`src/rtl/bus_rr_arbiter.sv`:
```
// Four-requester round-robin bus arbiter with a bounded hold time and a shared 4:1 data path.
// The grant is dropped on a voluntary release, a request drop, or hold expiry; timeout marks expiry.
module bus_rr_arbiter #(
    parameter int unsigned MAX_HOLD = 8
) (
    input  logic       clk,
    input  logic       rst,
    input  logic [3:0] req,
    input  logic       done,
    input  logic [3:0] din,
    output logic [3:0] gnt,
    output logic [1:0] gnt_id,
    output logic       busy,
    output logic       dout,
    output logic       timeout
);

    typedef enum logic {IDLE, OWN} state_t;

    localparam logic [3:0] HOLD_LIMIT = 4'(MAX_HOLD);

    state_t     state;
    logic [3:0] ptr;
    logic [3:0] hold;
    logic [1:0] ptr_idx;
    logic [1:0] cand;
    logic [1:0] win;
    logic       win_vld;
    logic       vol_rel;
    logic       hold_hit;

    always_comb begin
        ptr_idx = 2'd0;
        unique case (ptr)
            4'b0010: ptr_idx = 2'd1;
            4'b0100: ptr_idx = 2'd2;
            4'b1000: ptr_idx = 2'd3;
            default: ptr_idx = 2'd0;
        endcase
    end

    // First requester at or after the pointer, wrapping 3 -> 0.
    always_comb begin
        win     = 2'd0;
        win_vld = 1'b0;
        cand    = 2'd0;
        for (int unsigned k = 0; k < 4; k++) begin
            cand = ptr_idx + k[1:0];
            if (!win_vld && req[cand]) begin
                win     = cand;
                win_vld = 1'b1;
            end
        end
    end

    assign vol_rel  = done || !req[gnt_id];
    assign hold_hit = (hold == HOLD_LIMIT);

    always_ff @(posedge clk) begin
        if (!rst) begin
            state   <= IDLE;
            ptr     <= 4'b0001;
            hold    <= '0;
            gnt     <= '0;
            gnt_id  <= '0;
            busy    <= 1'b0;
            timeout <= 1'b0;
        end else begin
            unique case (state)
                IDLE: begin
                    timeout <= 1'b0;
                    if (win_vld) begin
                        state  <= OWN;
                        gnt    <= 4'b0001 << win;
                        gnt_id <= win;
                        busy   <= 1'b1;
                        hold   <= 4'd1;
                        ptr    <= 4'b0001 << 2'(win + 2'd1);
                    end else begin
                        hold <= '0;
                    end
                end
                OWN: begin
                    if (vol_rel || hold_hit) begin
                        state   <= IDLE;
                        gnt     <= '0;
                        gnt_id  <= '0;
                        busy    <= 1'b0;
                        hold    <= '0;
                        // A voluntary release coinciding with expiry is not a timeout.
                        timeout <= hold_hit && !vol_rel;
                    end else begin
                        hold    <= hold + 4'd1;
                        timeout <= 1'b0;
                    end
                end
                default: state <= IDLE;
            endcase
        end
    end

    assign dout = busy ? din[gnt_id] : 1'b0;

endmodule

```
`config.mk`:
```
export PLATFORM = ihp-sg13g2
export DESIGN_NAME = bus_rr_arbiter
export DESIGN_NICKNAME = d
export VERILOG_FILES = /design/src/rtl/bus_rr_arbiter.sv
export SDC_FILE = /design/constraint.sdc
export NUM_CORES = 1
export LEC_CHECK = 0
export BUFFER_PORTS_ARGS = -buffer_cell sg13g2_buf_2
export CORE_AREA = 18 18 92 95
export CTS_CLUSTER_SIZE = 4
export DETAILED_ROUTE_END_ITERATION = 12
export DIE_AREA = 0 0 110 113
export HOLD_SLACK_MARGIN = 0.1
export PLACE_DENSITY_LB_ADDON = 0.08
export SLEW_MARGIN = 20
export SYNTH_ARGS = -nofsm -noshare
export SYNTH_HDL_FRONTEND = slang
export SYNTH_SLANG_ARGS = --single-unit
```
`constraint.sdc`:
```
create_clock -name clk -period 1.6 [get_ports clk]
set_clock_uncertainty 0.2 [all_clocks]
set_input_delay 0.32 -clock clk [delete_from_list [all_inputs] [get_ports clk]]
set_output_delay 0.32 -clock clk [all_outputs]
set_load 0.02 [all_outputs]
```
# ---- Word-level counts from Yosys, hierarchy flattened
# Cells that the tools add are included.
dict set report word_totals {
  wordCells 78
  in_bits 11
  output_inout_bits 9
  regBits 17
}
dict set report classes {
  n_bitwise 1
  n_mux 39
  magnitude_cmp 5
  reduce_logical 13
  shift 2
  add_sub_neg 5
  eq_ne 6
}
# op count
set op_table {}
lappend op_table {{$mux W1} 17}
lappend op_table {{$pmux W4 S2} 2}
lappend op_table {{$lt A2 B3 Y1 const B} 5}
lappend op_table {{$bmux W1 S2} 6}
lappend op_table {{$mux W2} 6}
lappend op_table {{$mux W4} 3}
lappend op_table {{$eq A4 B4 Y1 const B} 2}
lappend op_table {{$shl A1 B2 Y4 const A} 2}
lappend op_table {{$pmux W1 S2} 3}
lappend op_table {{$pmux W2 S3} 1}
lappend op_table {{$logic_not A1 Y1} 5}
lappend op_table {{$add A2 B1 Y2 const B} 2}
lappend op_table {{$add A2 B2 Y2 const B} 2}
lappend op_table {{$add A4 B1 Y4 const B} 1}
lappend op_table {{$eq A4 B2 Y1 const B} 1}
lappend op_table {{$eq A4 B3 Y1 const B} 1}
lappend op_table {{$logic_and A1 B1 Y1} 4}
lappend op_table {{$pmux W2 S2} 1}
lappend op_table {{$reduce_and A2 Y1} 2}
lappend op_table {{$logic_or A1 B1 Y1} 2}
lappend op_table {{$ne A2 B1 Y1 const B} 1}
lappend op_table {{$ne A2 B2 Y1 const B} 1}
lappend op_table {{$not A1 Y1} 1}

# ---- Logic depth before layout (Yosys ltp)
# Gate-level depths: netlist of the first run.
dict set report logic_depth {
  ltp_word 17
  mapped_depth 9
  mapped_depth_nobuf 7
}

# ---- Least setup slack after synthesis of the first run
# OpenSTA, ideal clock, no wires.
dict set report synth_path {
  path_kind {in2reg}
  from {input req[3]}
  to {register gnt[1]}
  path_stages 8
  t_required_ns 1.283
  setup_slack_ns 0.089
  arrival_time_ns 1.194
  cell_sequence {buf_8 -> nor2_1 -> nor3_2 -> a22oi_1 -> nand3b_1 -> a221oi_1 -> and2_1 -> a21o_1}
}
dict set report synth_between {
  elab_chain_cells 15
  word_cells_on_any_way 33
  classes_between {eq/ne: 2; shift: 1; mux: 20; reduce/logical: 10}
}
# element line
set synth_lines {}
lappend synth_lines {{from (decl)} 8} ;# input logic [3:0] req,
lappend synth_lines {{$bmux W1 S2} 49} ;# if (!win_vld && req[cand]) begin
lappend synth_lines {{$mux W1 (not written as such)} 49}
lappend synth_lines {{$mux W1} 49}
lappend synth_lines {{$logic_not A1 Y1} 49}
lappend synth_lines {{$logic_and A1 B1 Y1} 49}
lappend synth_lines {{$mux W1} 49}
lappend synth_lines {{$logic_not A1 Y1} 49}
lappend synth_lines {{$logic_and A1 B1 Y1} 49}
lappend synth_lines {{$mux W1} 49}
lappend synth_lines {{$logic_not A1 Y1} 49}
lappend synth_lines {{$logic_and A1 B1 Y1} 49}
lappend synth_lines {{$mux W2} 49}
lappend synth_lines {{$shl A1 B2 Y4} 74} ;# gnt <= 4'b0001 << win;
lappend synth_lines {{$mux W4} 72} ;# if (win_vld) begin
lappend synth_lines {{$pmux W4 S2} 69} ;# unique case (state)
lappend synth_lines {{to (signal assigned)} 74}
lappend synth_lines {{to (decl)} 11} ;# output logic [3:0] gnt,
# Parallel ways exist; a longest one is shown, timed or not. The select of a mux whose other input is x is not followed.
# A chain may end at the register's enable or synchronous reset.

# ---- Worst setup path in the final report of the first run
dict set report layout_path {
  from {register ptr[1]}
  to {register gnt[2]}
}
dict set report layout_between {
  elab_chain_cells 17
  word_cells_on_any_way 34
  classes_between {add/sub: 3; eq/ne: 4; shift: 1; mux: 19; reduce/logical: 7}
}
# element line
set layout_lines {}
lappend layout_lines {{from (decl)} 23} ;# logic [3:0] ptr;
lappend layout_lines {{from (signal assigned)} 78} ;# ptr <= 4'b0001 << 2'(win + 2'd1);
lappend layout_lines {{$eq A4 B4 Y1, or another cell as far along} 34} ;# unique case (ptr)
lappend layout_lines {{$pmux W2 S3 (*)} 34}
lappend layout_lines {{parallel branches: the longest is 15 deep, another holds $add A2 B1 Y2} -}
# Mark *: on every way between the ends. The select of a mux whose other input is x is not followed.

==> results of run 1 <==
-- through the flow --
stage / power (µW) / instance area [µm²] / worst slack [ns] / TNS, ns / hold slack (ns)
after global routing: 1280 / 2690 / -0.161 / -1.17 / 0.120
after CTS: 1190 / 2620 / -0.00163 / -0.00163 / 0.109
final: 1210 / 2690 / -0.0379 / -0.184 / 0.104
after floorplan: 857 / 2210 / 0.0890 / 0 / 0.0861
after detailed placement: 951 / 2500 / -0.119 / -0.586 / 0.0979
after global placement: 948 / 2500 / -0.127 / -0.597 / 0.0862
-- critical path: stages (launching register included) --
cell and delay [ns]:
dfrbpq_2 0.23, buf_1 0.09, xor2_1 0.16, nand3_1 0.15, a221oi_1 0.16, a221oi_1 0.11, o21ai_1 0.06, buf_2 0.12
nand3b_1 0.13, a21oi_1 0.11
-- logic make-up after synthesis --
| kind of cell | after synthesis | synth area share |
|---|---|---|
| other | 1 | 0.00347 |
| buffers and inverters | 12 | 0.0659 |
| muxes | 2 | 0.0364 |
| AOI/OAI and AO/OA | 36 | 0.177 |
| and+or+nand+nor | 62 | 0.278 |
| xor gates and xnor gates | 6 | 0.0416 |
| DFF | 17 | 0.398 |
-- metal layers --
| layer | share of wire | track usage | up-vias |
|---|---|---|---|
| Metal5 | 0 | 0 | - |
| Metal4 | 0.029 | 0 | 0 |
| Metal3 | 0.37 | 0.0676 | 38 |
| Metal2 | 0.60 | 0.155 | 527 |
| Metal1 | - | - | 629 |
-- area by class of cell --
class | instances | area share
repair buffers | 54 | 0.169
flip-flops and latches | 17 | 0.313
tie cells | 17 | 0.0459
clock inverters | 3 | 0.00608
multi-input cells | 106 | 0.425
inverters | 7 | 0.0142
clock buffers | 5 | 0.0270
-- placed cells by master (no fill, tap or decap), types with 7 or more instances in the layout --
master and count:
tiehi 17, buf_1 28, nand2_1 13, inv_1 10, a21oi_1 12, nand3_1 7
buf_2 25, dfrbpq_1 13, o21ai_1 11, nor2_1 11
-- registers in the layout, summed over array words and instances, names as in the netlist --
register  cells
busy          1
hold          4
state         1
timeout       1
gnt           4
ptr           4
gnt_id        2
-- repair_timing --
action | CTS | global route
resized for setup | 5 | 5
pin swaps | 7 | 9
endpoints found under the setup margin | 10 | 10
gates cloned | 0 | 0
setup buffers | 2 | 6
-- final timing paths --
kind / slack [ns] / from / to
worst max-delay path: -0.04 / ptr[1] / gnt[2]
worst min-delay path: 0.10 / gnt[2] / gnt[2]
worst max register to register: -0.04 / ptr[1] / gnt[2]
worst min register to register: 0.10 / gnt[2] / gnt[2]
-- power breakdown --
part / switching [µW] / internal, µW
logic: 169 / 153
registers: 32.0 / 628
clock network: 110 / 120
==> flow_metrics.py, run 1 <==
metrics = {
    "die": {
        "num_io_pins": 20,
        "die_y_um": 113,
        "initial_core_util": 0.377,
        "die_area_um2": 12400,
        "tap-cell-count": 0,
        "fp-row-count": 20,
        "core_area_um2": 5550,
        "die_w_um": 110,
    },
    "timing": {
        "rsz0062_at_grt": "yes",
        "min_period_ns": 1.64,
        "worst_slack_ns": -0.0379,
        "setup_viol": 8,
        "drv_fanout": 0,
        "final-max-slew-violation-count": 0,
        "worst_slew_pin_slew_ns": 0.216,
        "max_freq_mhz": 611,
        "hold_viol": 0,
        "timing.final.crit_share": 1.02,
        "slew_headroom": 0.914,
    },
    "setup_path": {
        "cp.required_ns": 1.46,
        "reg2reg_depth": 9,
        "crit_fanout": 7,
        "path_class": "reg -> reg",
        "crit_arrival_ns": 1.50,
        "cp-end-kind": "flip-flop",
        "critPathLaunchType": "flip-flop",
    },
    "logic_synthesis": {
        "yosys.cell_types.count": 31,
        "syn_inst": 136,
        "synth-main-ff-cell": "dfrbpq_1",
        "synth.largest_area_cell": "dfrbpq_1",
        "synth.area.top_cells": "dfrbpq_1 40%, a21oi_1 6.5%, o21ai_1 4.8%",
        "yosys_warnings": 1,
        "synth_most_common_cell": "dfrbpq_1",
        "synth_seq_area_share": 0.398,
        "syn_area_per_cell_um2": 15.4,
        "syn-cell-area_um2": 2090,
        "ys_top_cells_by_count": "17 x dfrbpq_1, 15 x a21oi_1, 13 x nand2_1",
        "synth.ff_latch_count": 17,
        "netlist.area_leader.share": 0.398,
    },
    "place": {
        "io_buffer_count": 19,
        "dp_cells": 193,
        "gp_congestion": 0.462,
        "dpl.hpwl_um": 3430,
    },
    "route": {
        "wl_per_cell_um": 21.4,
        "drt-total-wl_um": 4470,
        "drt_iter0_markers": 94,
        "wl_metal4_um": 130,
        "metal3_length_um": 1640,
        "vias_per_cell": 5.71,
        "dr.pass1.iters": 4,
        "vias": 1194,
        "drc_errors": 0,
        "metal2_length_um": 2700,
        "ant_nets": 0,
    },
    "finish": {
        "multi_input_area_um2": 1140,
        "regArea_um2": 840,
        "fin_util": 0.484,
        "drive_above_1_share": 0.215,
        "fin_nets": 219,
        "fillCellCount": 367,
        "final_cells": 209,
        "syn_to_final_growth_pct": 28.4,
        "antenna_cells": 0,
    },
    "global_route": {
        "grt_start_max_net_pins": 9,
        "grt_pass1_vias": 1218,
        "grt_pass1_wl_um": 7190,
        "grt_overflow": 0,
        "antenna_found_initial": 0,
        "grt.total_usage": 0.0522,
    },
    "clocking": {
        "cts_root_buffer": "buf_4",
        "cts_buffers": 5,
        "cts_tree": "built",
        "clock_path_buffers": 2,
        "path_clk_slew_ns": 0.04,
        "cts_hold_buf": 0,
        "h-tree-depth": 2,
        "cts.sinks": 17,
        "clock_latency_ns": 0.19,
    },
    "flow_run": {
        "cap_viol_max_count": 0,
    },
    "power_and_ir_drop": {
        "powerDensity_nw_per_um2": 451,
        "vdd_ir_drop_max_mv": 2.51,
        "leakage_uw": 0.185,
    },
    "run_status": {
        "status": "finished, violations left",
        "violations": "setup timing",
    },
    "min_path": {
        "hp-class": "reg -> reg",
        "holdPathStages": 2,
    },
}
(Power assumes the default switching activity.)
==> run 2: changes to the inputs <==
- SKIP_LAST_GASP: default -> 1
==> flow_metrics.py, run 2 (same netlist as run 1, synthesis figures left out) <==
metrics = {
    "run_status": {
        "status": "finished, violations left",
        "violations": "setup timing",
    },
    "die": {
        "num_io_pins": 20,
        "die_area_um2": 12400,
        "initial_core_util": 0.377,
        "core_area_um2": 5550,
        "die_y_um": 113,
        "tap-cell-count": 0,
        "die_w_um": 110,
        "fp-row-count": 20,
    },
    "setup_path": {
        "path_cells": "buf_1, o21ai_1, nand3_1, a221oi_1, and2_1, a221oi_1, buf_2, or3_2, a21oi_2",
        "critPathLaunchType": "flip-flop",
        "crit_fanout": 7,
        "critPathMostFrequentCell": "a221oi_1",
        "cp.required_ns": 1.46,
        "crit_arrival_ns": 1.52,
        "worst_path_largest_cell_delay_ns": 0.22,
        "cp-end-kind": "flip-flop",
        "cp_slowest_cell": "dfrbpq_2",
        "path_class": "reg -> reg",
        "path_buf_inv": 2,
        "cp_top_family": "simple AND/OR/NAND/NOR gates",
    },
    "timing": {
        "final-max-slew-violation-count": 0,
        "worst_slew_pin_slew_ns": 0.216,
        "worst_slack_ns": -0.0535,
        "rsz0062_at_grt": "yes",
        "hold_slack_ns": 0.0999,
        "setup_viol": 8,
        "hold_viol": 0,
        "min_period_ns": 1.65,
        "timing.final.crit_share": 1.03,
        "drv_fanout": 0,
        "max_freq_mhz": 605,
        "slew_headroom": 0.914,
    },
    "global_route": {
        "grt_start_max_net_pins": 9,
        "antenna_found_initial": 0,
        "grt_pass1_vias": 1218,
        "grt_pass1_wl_um": 7190,
        "grt_overflow": 0,
        "grt.total_usage": 0.0522,
    },
    "finish": {
        "layout_commonest_cell": "buf_1",
        "largestRegisters": "gnt (4), hold (4), ptr (4)",
        "multi_input_area_um2": 1150,
        "fin_util": 0.486,
        "syn_to_final_growth_pct": 29.0,
        "fin_nets": 219,
        "final_cell_mix": "28 x buf_1, 25 x buf_2, 17 x tiehi, 13 x nand2_1, 13 x dfrbpq_1",
        "regArea_um2": 840,
        "fillCellCount": 366,
        "drive_above_1_share": 0.225,
        "antenna_cells": 0,
    },
    "clocking": {
        "cts_hold_buf": 0,
        "clock_latency_ns": 0.19,
        "cts_root_buffer": "buf_4",
        "cts_buffers": 5,
        "cts_tree": "built",
        "path_clk_slew_ns": 0.04,
        "cts.sinks": 17,
        "h-tree-depth": 2,
        "clock_path_buffers": 2,
    },
    "min_path": {
        "hp-class": "reg -> reg",
    },
    "power_and_ir_drop": {
        "p_seq_frac": 0.543,
        "p_int_uw": 902,
        "powerDensity_nw_per_um2": 451,
        "vdd_ir_drop_max_mv": 2.54,
        "comb_power_share": 0.268,
        "switching_share": 0.258,
        "clockPowerShare": 0.190,
        "leakage_uw": 0.185,
        "switching_power_uw": 314,
        "finalPower_uw": 1220,
    },
    "flow_run": {
        "cap_viol_max_count": 0,
    },
    "place": {
        "gp_congestion": 0.462,
        "dpl.hpwl_um": 3430,
        "io_buffer_count": 19,
    },
    "route": {
        "vias": 1196,
        "ant_nets": 0,
        "drt_iter0_markers": 106,
        "drt-total-wl_um": 4480,
        "vias_per_cell": 5.72,
        "drc_errors": 0,
        "dr.pass1.iters": 4,
        "wl_per_cell_um": 21.4,
    },
}
run 2: changes by cell type in the layout (fill, tap and decap cells not counted):
cell,before,now
a21oi_2,4,6
a21oi_1,12,10
run 2: final timing paths:
path | cells past startpoint | end | slack, ns | from
setup reg to reg | 9 | ptr[1] | -0.05 | ptr[3]
setup / recovery | 9 | ptr[1] | -0.05 | ptr[3]
hold reg to reg | 2 | gnt[3] | 0.1 | gnt[3]
hold / removal | 2 | gnt[3] | 0.1 | gnt[3]
run 2: through the flow:
| stage | cells | instance area (µm²) | worst slack, ns | setup TNS, ns |
|---|---|---|---|---|
| global placement | 193 | 2500 | -0.127 | -0.597 |
| floorplan | 152 | 2210 | 0.0890 | 0 |
| detailed placement | 193 | 2500 | -0.119 | -0.586 |
| global route | 209 | 2700 | -0.161 | -1.18 |
| CTS | 203 | 2620 | -0.0104 | -0.0104 |
| finish | 209 | 2700 | -0.0535 | -0.177 |
run 2: final cells by class:
| type | count | area share |
|---|---|---|
| flip-flops and latches | 17 | 0.311 |
| tie cells | 17 | 0.0457 |
| clock buffers | 5 | 0.0269 |
| multi-input cells | 106 | 0.428 |
| repair buffers | 54 | 0.168 |
| clock inverters | 3 | 0.00605 |
| inverters | 7 | 0.0141 |
run 2: layer usage:
metal / share of wire / wire [µm] / vias to the layer above / global-route usage
Metal5: 0 / 0 / - / 0
Metal2: 0.61 / 2740 / 535 / 0.155
Metal1: - / - / 629 / -
Metal3: 0.36 / 1640 / 32 / 0.0676
Metal4: 0.024 / 109 / 0 / 0
run 2: power groups by stage:
stage | Combinational, µW | Clock, µW | Sequential, µW
finish | 326 | 231 | 660
global route | 356 | 260 | 664
CTS | 299 | 235 | 659
detailed placement | 288 | 0 | 663
global placement | 286 | 0 | 662
floorplan | 197 | 0 | 660
run 2: repair_timing:
action	in CTS	in global routing
gates cloned	0	0
pin swaps	6	12
gates resized for setup	5	7
setup buffers	2	6
endpoints found under the setup margin	10	10
run 2: worst reg2reg max path, stage delays in order (launching register included):
cell and delay (ns):
dfrbpq_2 0.22, buf_1 0.08, o21ai_1 0.05, nand3_1 0.17, a221oi_1 0.21, and2_1 0.14
a221oi_1 0.07, buf_2 0.12, or3_2 0.21, a21oi_2 0.07
==> run 3: changes to the inputs <==
- CORE_AREA: 18 18 92 95 -> 18 18 100 87
- DIE_AREA: 0 0 110 113 -> 0 0 118 105
==> flow_metrics.py, run 3 (same netlist as run 1, synthesis figures left out) <==
metrics = {
    "power_and_ir_drop": {
        "clockPowerShare": 0.184,
        "comb_power_share": 0.274,
        "switching_share": 0.249,
        "p_seq_frac": 0.543,
        "leakage_uw": 0.185,
        "vdd_ir_drop_max_mv": 3.93,
        "switching_power_uw": 300,
        "powerDensity_nw_per_um2": 440,
        "p_int_uw": 908,
    },
    "route": {
        "wl_per_cell_um": 19.4,
        "vias_per_cell": 5.53,
        "metal2_length_um": 2140,
        "vias": 1205,
        "dr.pass1.iters": 4,
        "ant_nets": 0,
        "wl_metal4_um": 104,
        "highest_layer": "Metal5",
        "drc_errors": 0,
        "drt-total-wl_um": 4220,
        "metal3_length_um": 1970,
        "drt_iter0_markers": 66,
    },
    "timing": {
        "setup-tns-final_ns": -0.133,
        "worst_slack_ns": -0.0448,
        "drv_fanout": 0,
        "slew_headroom": 0.920,
        "timing.final.crit_share": 1.03,
        "rsz0062_at_grt": "yes",
        "min_period_ns": 1.64,
        "setup_viol": 6,
        "final-max-slew-violation-count": 0,
        "hold_slack_ns": 0.102,
        "max_freq_mhz": 608,
        "hold_viol": 0,
        "worst_slew_pin_slew_ns": 0.201,
    },
    "die": {
        "initial_core_util": 0.377,
        "die_w_um": 118,
        "die_area_um2": 12400,
        "num_io_pins": 20,
        "fp-row-count": 18,
        "tap-cell-count": 0,
        "die_y_um": 105,
        "core_area_um2": 5550,
    },
    "setup_path": {
        "reg2reg_depth": 10,
        "path_cells": "or3_2, nand3_1, buf_2, buf_1, a221oi_1, a221oi_1, o21ai_1, buf_2, or3_2, a21oi_2",
        "worst_path_largest_cell_delay_ns": 0.22,
        "cp-end-kind": "flip-flop",
        "crit_start": "ptr[2]",
        "crit_arrival_ns": 1.51,
        "cp_slowest_cell": "dfrbpq_2",
        "path_class": "reg -> reg",
        "endpoint": "gnt[0]",
        "reg2reg_to": "gnt[0]",
        "critPathLaunchType": "flip-flop",
        "crit_fanout": 7,
        "cp.required_ns": 1.46,
        "r2r_slack_ns": -0.04,
        "r2r_start": "ptr[2]",
    },
    "finish": {
        "drive_above_1_share": 0.202,
        "layout_commonest_cell": "buf_1",
        "fillCellCount": 348,
        "antenna_cells": 0,
        "fin_util": 0.495,
        "fin_area_um2": 2750,
        "fin_nets": 228,
        "regArea_um2": 838,
        "multi_input_area_um2": 1140,
        "final_cell_mix": "37 x buf_1, 25 x buf_2, 17 x tiehi, 14 x dfrbpq_1, 13 x a21oi_1",
        "largestRegisters": "gnt (4), hold (4), ptr (4)",
        "syn_to_final_growth_pct": 31.4,
    },
    "global_route": {
        "grt_overflow": 0,
        "grt_pass1_wl_um": 6760,
        "antenna_found_initial": 0,
        "grt_start_max_net_pins": 9,
        "grt_pass1_vias": 1161,
        "grt.total_usage": 0.0491,
    },
    "place": {
        "place_ws_ns": -0.0675,
        "postPlaceCellArea_um2": 2530,
        "dpl.hpwl_um": 3320,
        "io_buffer_count": 19,
        "gp_congestion": 0.495,
    },
    "clocking": {
        "clock_path_buffers": 2,
        "cts_tree": "built",
        "path_clk_slew_ns": 0.04,
        "cts_root_buffer": "buf_4",
        "clock_latency_ns": 0.18,
        "h-tree-depth": 2,
        "cts_buffers": 5,
        "cts.sinks": 17,
    },
    "run_status": {
        "violations": "setup timing",
        "status": "finished, violations left",
    },
    "min_path": {
        "hp-class": "reg -> reg",
    },
    "flow_run": {
        "cap_viol_max_count": 0,
    },
}
## run 3: metrics by stage
stage | total power (µW) | cells
2_1_floorplan | 857 | 152
3_3_place_gp | 948 | 197
3_5_place_dp | 948 | 197
4_1_cts | 1190 | 212
5_1_grt | 1280 | 218
6_report | 1210 | 218
## run 3: worst max-delay path: cells and delay by family (launching register included)
kind	cells	cell delay [ns]
simple gates	3	0.42
flops	1	0.22
buf+inv	3	0.27
compound gates	4	0.41
## run 3: timing repair
item | 4_1_cts | 5_1_grt
setup buffers | 7 | 6
resized for setup | 7 | 2
pin swaps | 5 | 8
hold buffers | 0 | 0
setup endpoints to repair | 8 | 10
## run 3: final cells by class
cell class,count,area share
sequential,17,0.305
multi-input combinational,106,0.415
tie,17,0.0449
clock inverter,3,0.00594
clock buffer,5,0.0264
timing repair buffer,63,0.189
inverter,7,0.0139
## run 3: power by group through the flow
| stage | clock network [µW] | logic, µW | registers [µW] |
|---|---|---|---|
| 2_1_floorplan | 0 | 197 | 660 |
| 3_3_place_gp | 0 | 286 | 662 |
| 3_5_place_dp | 0 | 285 | 662 |
| 4_1_cts | 229 | 309 | 656 |
| 5_1_grt | 249 | 368 | 659 |
| 6_report | 222 | 331 | 656 |
## run 3: per-layer routing
layer,track usage,up-vias
Metal1,-,652
Metal2,0.121,520
Metal3,0.0812,29
Metal4,0,4
Metal5,0,-
## run 3: how the worst min path moves through the flow
stage / from / to / slack (ns) / cells past startpoint
6_report: gnt[3] / gnt[3] / 0.10 / 2
5_1_grt: gnt[3] / gnt[3] / 0.12 / 2
4_1_cts: gnt[2] / gnt[2] / 0.11 / 2
3_5_place_dp: gnt[2] / gnt[2] / 0.09 / 2
3_3_place_gp: gnt[3] / gnt[3] / 0.09 / 2
2_1_floorplan: hold[3] / hold[3] / 0.09 / 2
